--- src/rtl/muldiv_sequencer.sv ---
// muldiv_sequencer: radix-2 multi-cycle mult/multu/div/divu unit with HI/LO registers and stall control.
// Optional build macro MULDIV_EARLY_OUT_EN: multiplies finish early once the remaining multiplier bits are zero.
module muldiv_sequencer #(
    parameter int WIDTH = 32
) (
    input  logic             clk,
    input  logic             rst,
    input  logic             start,
    input  logic [1:0]       op,
    input  logic [WIDTH-1:0] a,
    input  logic [WIDTH-1:0] b,
    input  logic             wr_hi,
    input  logic             wr_lo,
    input  logic [WIDTH-1:0] wdata,
    output logic             busy,
    output logic             stall,
    output logic             done,
    output logic             div_by_zero,
    output logic [WIDTH-1:0] hi,
    output logic [WIDTH-1:0] lo
);
    localparam int CW = $clog2(WIDTH);
`ifdef MULDIV_EARLY_OUT_EN
    localparam bit EARLY = 1'b1;
`else
    localparam bit EARLY = 1'b0;
`endif
    typedef enum logic [2:0] {IDLE, PREP, ITER, FIX, DONE} state_t;
    state_t             state;
    logic [1:0]         op_q;
    logic [WIDTH-1:0]   mag_a, mag_b;
    logic               res_neg, rem_neg, dbz_q;
    logic [CW-1:0]      cnt;
    logic [2*WIDTH-1:0] acc;
    logic [WIDTH:0]     add_sum, rem_sh, rem_sub;
    logic               q_bit;
    logic [2*WIDTH-1:0] prod;
    logic [WIDTH-1:0]   quo, rem, a_back;
    logic               is_div, sa, sb;
    assign is_div  = op_q[1];
    assign sa      = !op[0] && a[WIDTH-1];
    assign sb      = !op[0] && b[WIDTH-1];
    assign add_sum = {1'b0, acc[2*WIDTH-1:WIDTH]} + {1'b0, (mag_b[0] ? mag_a : {WIDTH{1'b0}})};
    assign rem_sh  = {acc[2*WIDTH-1:WIDTH], mag_a[WIDTH-1]};
    assign q_bit   = rem_sh >= {1'b0, mag_b};
    assign rem_sub = q_bit ? rem_sh - {1'b0, mag_b} : rem_sh;
    assign prod    = res_neg ? -acc : acc;
    assign quo     = res_neg ? -acc[WIDTH-1:0] : acc[WIDTH-1:0];
    assign rem     = rem_neg ? -acc[2*WIDTH-1:WIDTH] : acc[2*WIDTH-1:WIDTH];
    assign a_back  = rem_neg ? -mag_a : mag_a;
    assign stall   = (start && state == IDLE) || (state != IDLE && state != DONE);
    // Sequencer: operand capture, iteration datapath, sign fix-up and HI/LO update
    always_ff @(posedge clk or negedge rst) begin
        if (!rst) begin
            state       <= IDLE;
            op_q        <= '0;
            mag_a       <= '0;
            mag_b       <= '0;
            res_neg     <= 1'b0;
            rem_neg     <= 1'b0;
            dbz_q       <= 1'b0;
            cnt         <= '0;
            acc         <= '0;
            busy        <= 1'b0;
            done        <= 1'b0;
            div_by_zero <= 1'b0;
            hi          <= '0;
            lo          <= '0;
        end else begin
            case (state)
                IDLE: begin
                    if (wr_hi) hi <= wdata;
                    if (wr_lo) lo <= wdata;
                    if (start) begin
                        op_q    <= op;
                        mag_a   <= sa ? -a : a;
                        mag_b   <= sb ? -b : b;
                        res_neg <= sa ^ sb;
                        rem_neg <= sa;
                        busy    <= 1'b1;
                        state   <= PREP;
                    end
                end
                PREP: begin
                    acc <= '0;
                    cnt <= CW'(WIDTH - 1);
                    if (is_div && mag_b == '0) begin
                        dbz_q <= 1'b1;
                        state <= FIX;
                    end else begin
                        state <= ITER;
                    end
                end
                ITER: begin
                    if (EARLY && !is_div && mag_b == '0) begin
                        acc   <= acc >> ((CW+1)'(cnt) + (CW+1)'(1));
                        state <= FIX;
                    end else begin
                        if (is_div) begin
                            acc   <= {rem_sub[WIDTH-1:0], acc[WIDTH-2:0], q_bit};
                            mag_a <= mag_a << 1;
                        end else begin
                            acc   <= {add_sum, acc[WIDTH-1:1]};
                            mag_b <= mag_b >> 1;
                        end
                        if (cnt == '0) state <= FIX;
                        else cnt <= cnt - 1'b1;
                    end
                end
                FIX: begin
                    if (dbz_q) begin
                        hi          <= a_back;
                        lo          <= '1;
                        div_by_zero <= 1'b1;
                    end else if (is_div) begin
                        hi <= rem;
                        lo <= quo;
                    end else begin
                        {hi, lo} <= prod;
                    end
                    done  <= 1'b1;
                    state <= DONE;
                end
                DONE: begin
                    done        <= 1'b0;
                    busy        <= 1'b0;
                    div_by_zero <= 1'b0;
                    dbz_q       <= 1'b0;
                    state       <= IDLE;
                end
                default: state <= IDLE;
            endcase
        end
    end
endmodule

--- config.mk ---
export PLATFORM = ihp-sg13g2
export DESIGN_NAME = muldiv_sequencer
export DESIGN_NICKNAME = d
export VERILOG_FILES = /design/src/rtl/muldiv_sequencer.sv
export SDC_FILE = /design/constraint.sdc
export NUM_CORES = 1
export LEC_CHECK = 0
export BUFFER_PORTS_ARGS = -buffer_cell sg13g2_buf_4
export CORE_UTILIZATION = 56
export CTS_CLUSTER_DIAMETER = 50
export DETAILED_ROUTE_END_ITERATION = 10
export PLACE_DENSITY = 0.85
export SETUP_SLACK_MARGIN = 0.3
export SYNTH_ARGS = -nofsm -noshare
export SYNTH_HDL_FRONTEND = slang
export SYNTH_SLANG_ARGS = --single-unit
--- constraint.sdc ---
create_clock -name clk -period 2.7 [get_ports clk]
set_input_delay 0.81 -clock clk [delete_from_list [all_inputs] [get_ports clk]]
set_output_delay 0.81 -clock clk [all_outputs]
set_load 0.02 [all_outputs]
==> results of run 1 <==
## registers in the layout, summed over array words and instances, names as in the netlist, 3 cells and up
| name | count |
|---|---|
| acc | 64 |
| cnt | 5 |
| hi | 32 |
| lo | 32 |
| mag_a | 32 |
| mag_b | 32 |
| state | 3 |
## worst max-delay path: cells and delay by family
| family | cells | cell delay, ns |
|---|---|---|
| buffers and inverters | 16 | 1.07 |
| xor gates and xnor gates | 1 | 0.13 |
| AOI/OAI and AO/OA | 3 | 0.24 |
| and+or+nand+nor | 4 | 0.52 |
## cells by family (layout without fill, tap and decap cells)
logic type | after synthesis | count (layout) | synth area share
AND/OR/NAND/NOR | 828 | 828 | 0.222
AO/OA/AOI/OAI | 688 | 688 | 0.214
buffers and inverters | 483 | 836 | 0.110
XOR/XNOR | 266 | 266 | 0.119
flip-flops | 207 | 207 | 0.313
multiplexers | 38 | 38 | 0.0213
## power by group through the flow
| stage | registers, uW | clock network, uW | logic, uW |
|---|---|---|---|
| after CTS | 6840 | 3840 | 9620 |
| final | 6890 | 3840 | 10900 |
| after floorplan | 6360 | 0 | 7120 |
| after detailed placement | 6850 | 0 | 9390 |
| after global placement | 6800 | 0 | 9060 |
| after global routing | 7010 | 3980 | 11700 |
## through the flow
step	setup TNS, ns	worst slack, ns	instance area [um2]	cells	hold slack [ns]
3_5_place_dp	-0.444	-0.106	34700	2680	0.281
3_3_place_gp	-0.0561	-0.0361	34700	2680	0.277
6_report	0	0.112	39000	2863	0.286
2_1_floorplan	-0.440	-0.113	32500	2510	0.273
4_1_cts	0	0.262	37600	2799	0.290
5_1_grt	0	0.0147	39000	2863	0.300
## worst max-delay path by stage
stage / to / slack, ns / start
3_3_place_gp: mag_b[30] / -0.04 / b[0]
3_5_place_dp: mag_b[30] / -0.11 / b[0]
5_1_grt: mag_b[30] / 0.01 / b[0]
2_1_floorplan: mag_b[30] / -0.11 / b[0]
6_report: mag_b[10] / 0.11 / b[0]
4_1_cts: mag_b[30] / 0.26 / b[0]
## repair_timing
| item | 4_1_cts | 5_1_grt |
|---|---|---|
| pin swaps | 29 | 99 |
| resized for setup | 32 | 149 |
| endpoints found under the setup margin | 58 | 78 |
| hold buffers | 0 | 0 |
| setup buffers | 52 | 64 |
| gates cloned | 0 | 0 |
| hold endpoints to repair | 0 | 0 |
## synth_stat cells (all sizes together) (38+ instances only)
library cell  instances  area [um2]
a21o                 58         737
a21oi               209        1900
a221oi               63         914
a22oi                73         792
buf                 332        2730
dfrbpq              207       10100
inv                 151         827
mux2                 38         689
nand2               246        1790
nand2b               46         417
nand3                38         345
nor2                185        1350
nor2b                49         448
nor3                 94         882
nor4                 40         523
o21ai               285        2590
xnor2               170        2470
xor2                 96        1390
## routing by layer
layer | part of all wire | up-vias
Metal3 | 0.42 | 1241
Metal5 | 0.0012 | -
Metal2 | 0.47 | 8864
Metal1 | - | 9296
Metal4 | 0.11 | 26
## layout make-up
cell class / count / area [um2]
fill: 2619 / 18200
clock inverter: 11 / 83.5
sequential: 207 / 10200
multi-input combinational: 1820 / 19200
timing repair buffer: 618 / 6420
clock buffer: 56 / 2280
inverter: 151 / 835
==> out/summary.txt, run 1 <==
Hold Crit Depth - 2
Area growth from synthesis to layout - 20.4%
Power Dens Cells - 556 nW/um2
FF-to-FF setup slack - 0.20 ns
Worst VDD drop - 14.6 mV
CP Launch Type - input port
Mapped Avg Cell Area - 12.9 um2
DRT Wirelength - 81,100 um
DR WL Metal3 - 34,300 um
Commonest non-fill, non-tap cells in the layout - 379 x buf_1, 285 x o21ai_1, 228 x nand2_1
DR iter-0 viols - 1,822
# rows - 63
Switch share - 0.387
Worst EP required - 2.89 ns
Die Ht - 275 um
I/O pin cnt - 171
Port Buf Inserts - 170
Routed wl Metal4 - 8740 um
Share of cells above drive strength 1 - 0.151
CTS tree - done
Int Pwr - 13,300 uW
Clock latency at the later pin of the worst-skew pair - 0.31 ns
Commonest non-fill, non-tap cell in the layout - buf_1
Nets - 2,945
Vias in the first global route - 17.6k
RSZ-0062 raised after global routing - true
Initial Utilization - 0.566
Via count - 19.4k
CP max stage cell - nand4_1
Core Area - 57,200 um2
Max Root-Sink Buffers - 3
Netlist cell types - 35
Wirelength per Cell - 28.3 um
Worst path max stage delay - 0.19 ns
Seq pwr share - 0.318
Die Area - 75,900 um2
Total power - 21,700 uW
Post-Route Utilization - 0.682
Final Hold Vio Count - 0
CP most frequent cell - buf_1
Number of synthesized register bits - 207
Critical Path Sink Type - register
Combinational Power Share - 0.504
Net Sw Power - 8390 uW
Max-fanout violation count - 0
Clock share of power - 0.177
First-pass GRT wire length - 120,000 um
Synth Cell Area - 32,400 um2
Reg clk slew, reported paths - 0.02 ns
# Taps - 0
Status - finished clean
Residual DRC count - 0
Root buf cell - buf_8
Initial antenna violation count - 0
Gr ovfl total - 0
Hpwl dp - 61,800 um
Max FO, Critical Path - 2
Post-DR vias/cell - 6.79
DRT Metal2 WL - 38,000 um
GRT Metal2 Usage - 0.325
Reg-to-reg endpoint - acc[56]
Final Cycle Share - 0.959
GRT busiest layer - Metal2
Endpoints failing setup - 0
Hold Path Class - reg -> reg
Crit Path Category - in -> reg
Max-slew headroom - 0.772
CTS Sinks - 207
Gpl congestion - 0.562
Leakage - 1.45 uW
Worst-margin pin slew - 0.572 ns
CTS H-tree lvls - 3
Final Max Tran Viols - 0
Arr. time, crit path - 2.77 ns
Largest net degree at the start of global routing - 9
Crit path cell chain - buf_16, nor4_2, nand4_1, buf_1, buf_1, buf_1, buf_1, buf_1, buf_1, buf_1, buf_1, buf_2, buf_1, buf_1, buf_1, buf_1, buf_1, buf_2, or2_1, o21ai_1, xor2_1, nor2_1, a21oi_1, o21ai_1
DIE WIDTH - 275 um
Yosys Warn Count - 1
Num CTS Buffers - 44
Fin crit period - 2.59 ns
Launch point of the worst reg-to-reg path - mag_b[1]
Clock Skew - 0.0102 ns
Metal3 usage - 0.198
Min-delay src - hi[24]
DRT Pass-1 Iters - 5
Fmax - 386 MHz
Syn Nets - 2,613
Number of max-cap violations - 0
Final ANT Viol Nets - 0
Tot GR Track Use - 0.131
GR Layer Usage Metal4 - 0.0138
Hold path endpoint - hi[24]
Ant diodes - 0
Sequential share of the synthesized area - 0.313
Gate count of the mapped netlist - 2,510
Synth Flop Type - dfrbpq_1
Reg2Reg Depth - 16
Power figures use the tool's default switching activity.
==> run 2: changes to the inputs <==
- SETUP_SLACK_MARGIN: 0.3 -> default
==> run 2 against run 1 <==
Net effect: final area shrank 4.4%; sequential share of layout area grew 1.1 points; flip-flop and latch count is the same; core utilization shrank 3.0 points; final cell count shrank 3.2%; combinational power shrank 9%; global-route usage grew 0.087 points; hold slack gained 0.0013 ns; power shrank 5.1%; clock skew grew 0.0038 ns; critical endpoint is now mag_a[31]; largest cell class unchanged.
==> out/summary.txt, run 2 (same netlist as run 1, synthesis figures left out) <==
Hold-fix buffers, CTS - 0 (unchanged)
Crit path cell chain - buf_4, nor4_2, and4_1, and4_1, nand4_1, buf_4, nor4_2, nand3_1, nor4_2, nor2b_2, inv_2, nor3_2, o21ai_1, nor2_1, a21oi_1, o21ai_1 (was buf_16, nor4_2, nand4_1, buf_1, buf_1, buf_1, buf_1, buf_1, buf_1, buf_1, buf_1, buf_2, buf_1, buf_1, buf_1, buf_1, buf_1, buf_2, or2_1, o21ai_1, xor2_1, nor2_1, a21oi_1, o21ai_1)
Clock Skew - 0.0140 ns (was 0.0102 ns)
Reg2Reg Depth - 17 (was 16)
Max Root-Sink Buffers - 3 (unchanged)
Number of max-cap violations - 0 (unchanged)
Worst path max stage delay - 0.21 ns (was 0.19 ns)
Post-DR vias/cell - 6.86 (was 6.79)
Wirelength per Cell - 28.5 um (was 28.3 um)
Residual DRC count - 0 (unchanged)
Area growth from synthesis to layout - 15.1% (was 20.4%)
Final Cycle Share - 0.961 (was 0.959)
Initial antenna violation count - 0 (unchanged)
CP Launch Type - input port (unchanged)
Seq pwr share - 0.331 (was 0.318)
Post-route cell area - 37,300 um2 (was 39,000 um2)
Leakage - 1.51 uW (was 1.45 uW)
Final Hold Vio Count - 0 (unchanged)
DRT Wirelength - 79,100 um (was 81,100 um)
Root buf cell - buf_8 (unchanged)
Min-delay src - busy (was hi[24])
Initial Utilization - 0.566 (unchanged)
Int Pwr - 12,600 uW (was 13,300 uW)
Gr ovfl total - 0 (unchanged)
Share of cells above drive strength 1 - 0.106 (was 0.151)
Fin crit period - 2.59 ns (about the same)
Worst-margin pin slew - 0.564 ns (was 0.572 ns)
DRT Pass-1 Iters - 5 (unchanged)
Reg-to-reg endpoint - acc[35] (was acc[56])
Power Dens Cells - 552 nW/um2 (was 556 nW/um2)
Vias in the first global route - 17.9k (was 17.6k)
Final ANT Viol Nets - 0 (unchanged)
Nets - 2,851 (was 2,945)
Die Area - 75,900 um2 (unchanged)
Clock latency at the later pin of the worst-skew pair - 0.31 ns (about the same)
Port Buf Inserts - 170 (unchanged)
Fmax - 385 MHz (was 386 MHz)
Hpwl dp - 62,300 um (was 61,800 um)
Switch share - 0.389 (was 0.387)
Max-fanout violation count - 0 (unchanged)
CTS tree - done (unchanged)
Net Sw Power - 8000 uW (was 8390 uW)
Max-slew headroom - 0.775 (was 0.772)
Status - finished clean (unchanged)
I/O pin cnt - 171 (unchanged)
CP most frequent cell - nor4_2 (was buf_1)
Max FO, Critical Path - 3 (was 2)
Gpl congestion - 0.561 (was 0.562)
Ant diodes - 0 (unchanged)
Crit Path Category - in -> reg (unchanged)
Endpoints failing setup - 0 (unchanged)
Commonest non-fill, non-tap cell in the layout - buf_1 (unchanged)
Hold path endpoint - busy (was hi[24])
Largest Register - acc (unchanged)
Final Max Tran Viols - 0 (unchanged)
FF-to-FF setup slack - 0.13 ns (was 0.20 ns)
Reg clk slew, reported paths - 0.02 ns (about the same)
Worst VDD drop - 15.3 mV (was 14.6 mV)
Arr. time, crit path - 2.77 ns (about the same)
CP max stage cell - nor4_2 (was nand4_1)
Num CTS Buffers - 42 (was 44)
First-pass GRT wire length - 121,000 um (was 120,000 um)
Die Ht - 275 um (unchanged)
Largest net degree at the start of global routing - 9 (unchanged)
Critical Path Sink Type - register (unchanged)
Launch point of the worst reg-to-reg path - mag_a[31] (was mag_b[1])
# rows - 63 (unchanged)
Core Area - 57,200 um2 (unchanged)
Post-Route Utilization - 0.652 (was 0.682)
Clock share of power - 0.187 (was 0.177)
Tot GR Track Use - 0.132 (was 0.131)
CTS Sinks - 207 (unchanged)
Hold Path Class - reg -> reg (unchanged)
Combinational Power Share - 0.482 (was 0.504)
DR iter-0 viols - 1,725 (was 1,822)
Final setup TNS - 0 ns (unchanged)
Placed Area - 34,700 um2 (about the same)
# Taps - 0 (unchanged)
Worst EP required - 2.87 ns (was 2.89 ns)
CTS H-tree lvls - 3 (unchanged)
Commonest non-fill, non-tap cells in the layout - 325 x buf_1, 285 x o21ai_1, 245 x nand2_1 (was 379 x buf_1, 285 x o21ai_1, 228 x nand2_1)
Max reg flops - 64 (unchanged)
DIE WIDTH - 275 um (unchanged)
Via count - 19.0k (was 19.4k)
Hold Crit Depth - 2 (unchanged)
run 2: critical path, delay by kind of cell:
kind | cells | cell delay, ns
simple gates | 10 | 1.52
compound gates | 3 | 0.21
buf+inv | 3 | 0.22
run 2: power by group through the flow:
stage | Sequential (uW) | Clock [uW] | Combinational (uW)
after floorplan | 6360 | 0 | 7110
after global placement | 6750 | 0 | 9160
after detailed placement | 6800 | 0 | 9490
after CTS | 6790 | 3840 | 9620
after global routing | 6920 | 3960 | 10800
final | 6810 | 3850 | 9900
run 2: repair_timing:
| action | CTS | global route |
|---|---|---|
| setup buffers | 0 | 15 |
| gates resized for setup | 0 | 13 |
| setup endpoints to repair | 0 | 36 |
run 2: worst max-delay path by stage:
stage	cells after the start	to	slack, ns	start
after global routing	16	acc[58]	-0.03	acc[36]
after global placement	16	mag_a[31]	-0.05	a[3]
after detailed placement	16	mag_a[31]	-0.10	a[3]
final	16	mag_a[31]	0.11	a[3]
after floorplan	18	mag_b[30]	-0.12	b[0]
after CTS	15	acc[62]	0.04	acc[33]
run 2: layout make-up:
| class | count | area, um2 |
|---|---|---|
| Clock buffer | 57 | 2280 |
| Clock inverter | 11 | 79.8 |
| Fill cell | 2796 | 19900 |
| Inverter | 151 | 829 |
| Multi-Input combinational cell | 1820 | 18700 |
| Sequential cell | 207 | 10100 |
| Timing Repair Buffer | 526 | 5190 |
run 2: through the flow:
stage / std cells / total power [uW] / worst slack [ns] / hold slack, ns
global route: 2772 / 21600 / -0.0324 / 0.301
finish: 2772 / 20600 / 0.105 / 0.287
floorplan: 2510 / 13500 / -0.115 / 0.273
detailed placement: 2689 / 16300 / -0.104 / 0.283
global placement: 2688 / 15900 / -0.0517 / 0.275
CTS: 2757 / 20200 / 0.0370 / 0.290
run 2: layer usage:
layer	routed length, um	vias up	track usage
Metal1	-	9109	-
Metal2	36700	8716	0.320
Metal3	34300	1172	0.203
Metal4	8050	26	0.0166
Metal5	78	-	0
==> run 3: changes to the inputs <==
- GPL_ROUTABILITY_DRIVEN: default -> 0
- RECOVER_POWER: default -> 100
==> run 3 against run 2 <==
Net effect: final area down 1.4%; routed wire length is essentially flat; global-route usage unchanged; core utilization is 0.90 points lower; maximum frequency hardly changed; highest routed layer unchanged; final cell count is the same; combinational power is 2.9% lower.
==> out/summary.txt, run 3 (same netlist as run 1, synthesis figures left out) <==
Critical Path Start - a[3] (unchanged)
Post-DR vias/cell - 6.88 (was 6.86)
Commonest non-fill, non-tap cell in the layout - buf_1 (unchanged)
Leakage - 1.53 uW (was 1.51 uW)
Clock latency at the later pin of the worst-skew pair - 0.31 ns (about the same)
Final Cycle Share - 0.961 (about the same)
Critical Path Sink Type - register (unchanged)
Port Buf Inserts - 170 (unchanged)
Endpoints failing setup - 0 (unchanged)
CTS Sinks - 207 (unchanged)
Share of cells above drive strength 1 - 0.0790 (was 0.106)
Final ANT Viol Nets - 0 (unchanged)
Hold-fix buffers, CTS - 0 (unchanged)
Power Dens Cells - 551 nW/um2 (was 552 nW/um2)
Via count - 19.1k (was 19.0k)
Max reg flops - 64 (unchanged)
Worst VDD drop - 15.3 mV (about the same)
CTS H-tree lvls - 3 (unchanged)
Max-fanout violation count - 0 (unchanged)
Hpwl dp - 62,300 um (unchanged)
Core Area - 57,200 um2 (unchanged)
Die Area - 75,900 um2 (unchanged)
Worst EP required - 2.87 ns (about the same)
Number of max-cap violations - 0 (unchanged)
Commonest non-fill, non-tap cells in the layout - 399 x buf_1, 285 x o21ai_1, 245 x nand2_1 (was 325 x buf_1, 285 x o21ai_1, 245 x nand2_1)
Die Ht - 275 um (unchanged)
Root buf cell - buf_8 (unchanged)
Arr. time, crit path - 2.77 ns (about the same)
Fin Hold WS - 0.282 ns (was 0.287 ns)
Placement Setup Slack - -0.104 ns (unchanged)
Reg clk slew, reported paths - 0.02 ns (about the same)
CP Launch Type - input port (unchanged)
Tot GR Track Use - 0.132 (unchanged)
# rows - 63 (unchanged)
Status - finished clean (unchanged)
Ant diodes - 0 (unchanged)
Gr ovfl total - 0 (unchanged)
Final Max Tran Viols - 0 (unchanged)
Largest net degree at the start of global routing - 9 (unchanged)
Setup ws final - 0.106 ns (was 0.105 ns)
Max-slew headroom - 0.787 (was 0.775)
DRT Pass-1 Iters - 5 (unchanged)
Max FO, Critical Path - 3 (unchanged)
Residual DRC count - 0 (unchanged)
First-pass GRT wire length - 121,000 um (unchanged)
Clock Skew - 0.0131 ns (was 0.0140 ns)
Final Hold Vio Count - 0 (unchanged)
Area growth from synthesis to layout - 13.5% (was 15.1%)
Launch point of the worst reg-to-reg path - mag_a[31] (unchanged)
Hold Path Class - reg -> reg (unchanged)
Largest Register - acc (unchanged)
DIE WIDTH - 275 um (unchanged)
Min-delay src - busy (unchanged)
Fmax - 386 MHz (was 385 MHz)
I/O pin cnt - 171 (unchanged)
Num CTS Buffers - 42 (unchanged)
Initial antenna violation count - 0 (unchanged)
# Taps - 0 (unchanged)
Nets - 2,851 (unchanged)
Vias in the first global route - 17.9k (unchanged)
Initial Utilization - 0.566 (unchanged)
Wirelength per Cell - 28.5 um (about the same)
Crit Path Category - in -> reg (unchanged)
Worst-margin pin slew - 0.533 ns (was 0.564 ns)
DRT Wirelength - 79,100 um (about the same)
DR iter-0 viols - 1,822 (was 1,725)
CTS tree - done (unchanged)
Fin crit period - 2.59 ns (about the same)
Max Root-Sink Buffers - 3 (unchanged)
run 3: worst paths after layout:
path | to | slack, ns | depth (start not counted)
setup / recovery | mag_a[31] | 0.11 | 16
hold / removal | busy | 0.28 | 2
setup reg to reg | acc[35] | 0.11 | 17
hold reg to reg | busy | 0.28 | 2
max in group asynchronous | acc[12] | 0.95 | 4
min in group asynchronous | mag_a[6] | 1.13 | 2
run 3: area by class of cell:
class | count | area (um2)
Timing Repair Buffer | 526 | 4680
Sequential cell | 207 | 10100
Fill cell | 2855 | 20400
Inverter | 151 | 829
Multi-Input combinational cell | 1820 | 18700
Clock buffer | 57 | 2280
Clock inverter | 11 | 79.8
run 3: stage by stage:
| stage | power [uW] | instance area [um2] | TNS (ns) | instances | util |
|---|---|---|---|---|---|
| after floorplan | 13500 | 32400 | -0.428 | 2510 | - |
| after global placement | 15900 | 34700 | -0.0622 | 2688 | 0.607 |
| after detailed placement | 16300 | 34700 | -0.400 | 2689 | 0.608 |
| after CTS | 20200 | 37100 | 0 | 2757 | 0.649 |
| after global routing | 21300 | 36800 | -0.0514 | 2772 | 0.643 |
| final | 20200 | 36800 | 0 | 2772 | 0.643 |
run 3: report_power, final:
part / internal [uW] / switching (uW)
clock network: 2700 / 1150
logic: 3700 / 5910
registers: 5870 / 914
run 3: timing repair:
action                     CTS  global route
setup buffers                0            15
setup endpoints to repair    0            36
resized for setup            0            13
run 3: layer usage:
metal   wire length [um]  part of all wire  track usage
Metal4              8000              0.10       0.0166
Metal5               226            0.0029            0
Metal3             34100              0.43        0.203
Metal2             36700              0.46        0.320
run 3: worst max-delay path: stages:
cell	delay, ns
buf_4	0.06
nor4_2	0.15
and4_1	0.18
and4_1	0.17
nand4_1	0.10
buf_4	0.12
nor4_2	0.19
nand3_1	0.18
nor4_2	0.21
nor2b_2	0.18
inv_2	0.05
nor3_2	0.09
o21ai_1	0.07
nor2_1	0.07
a21oi_1	0.05
o21ai_1	0.09
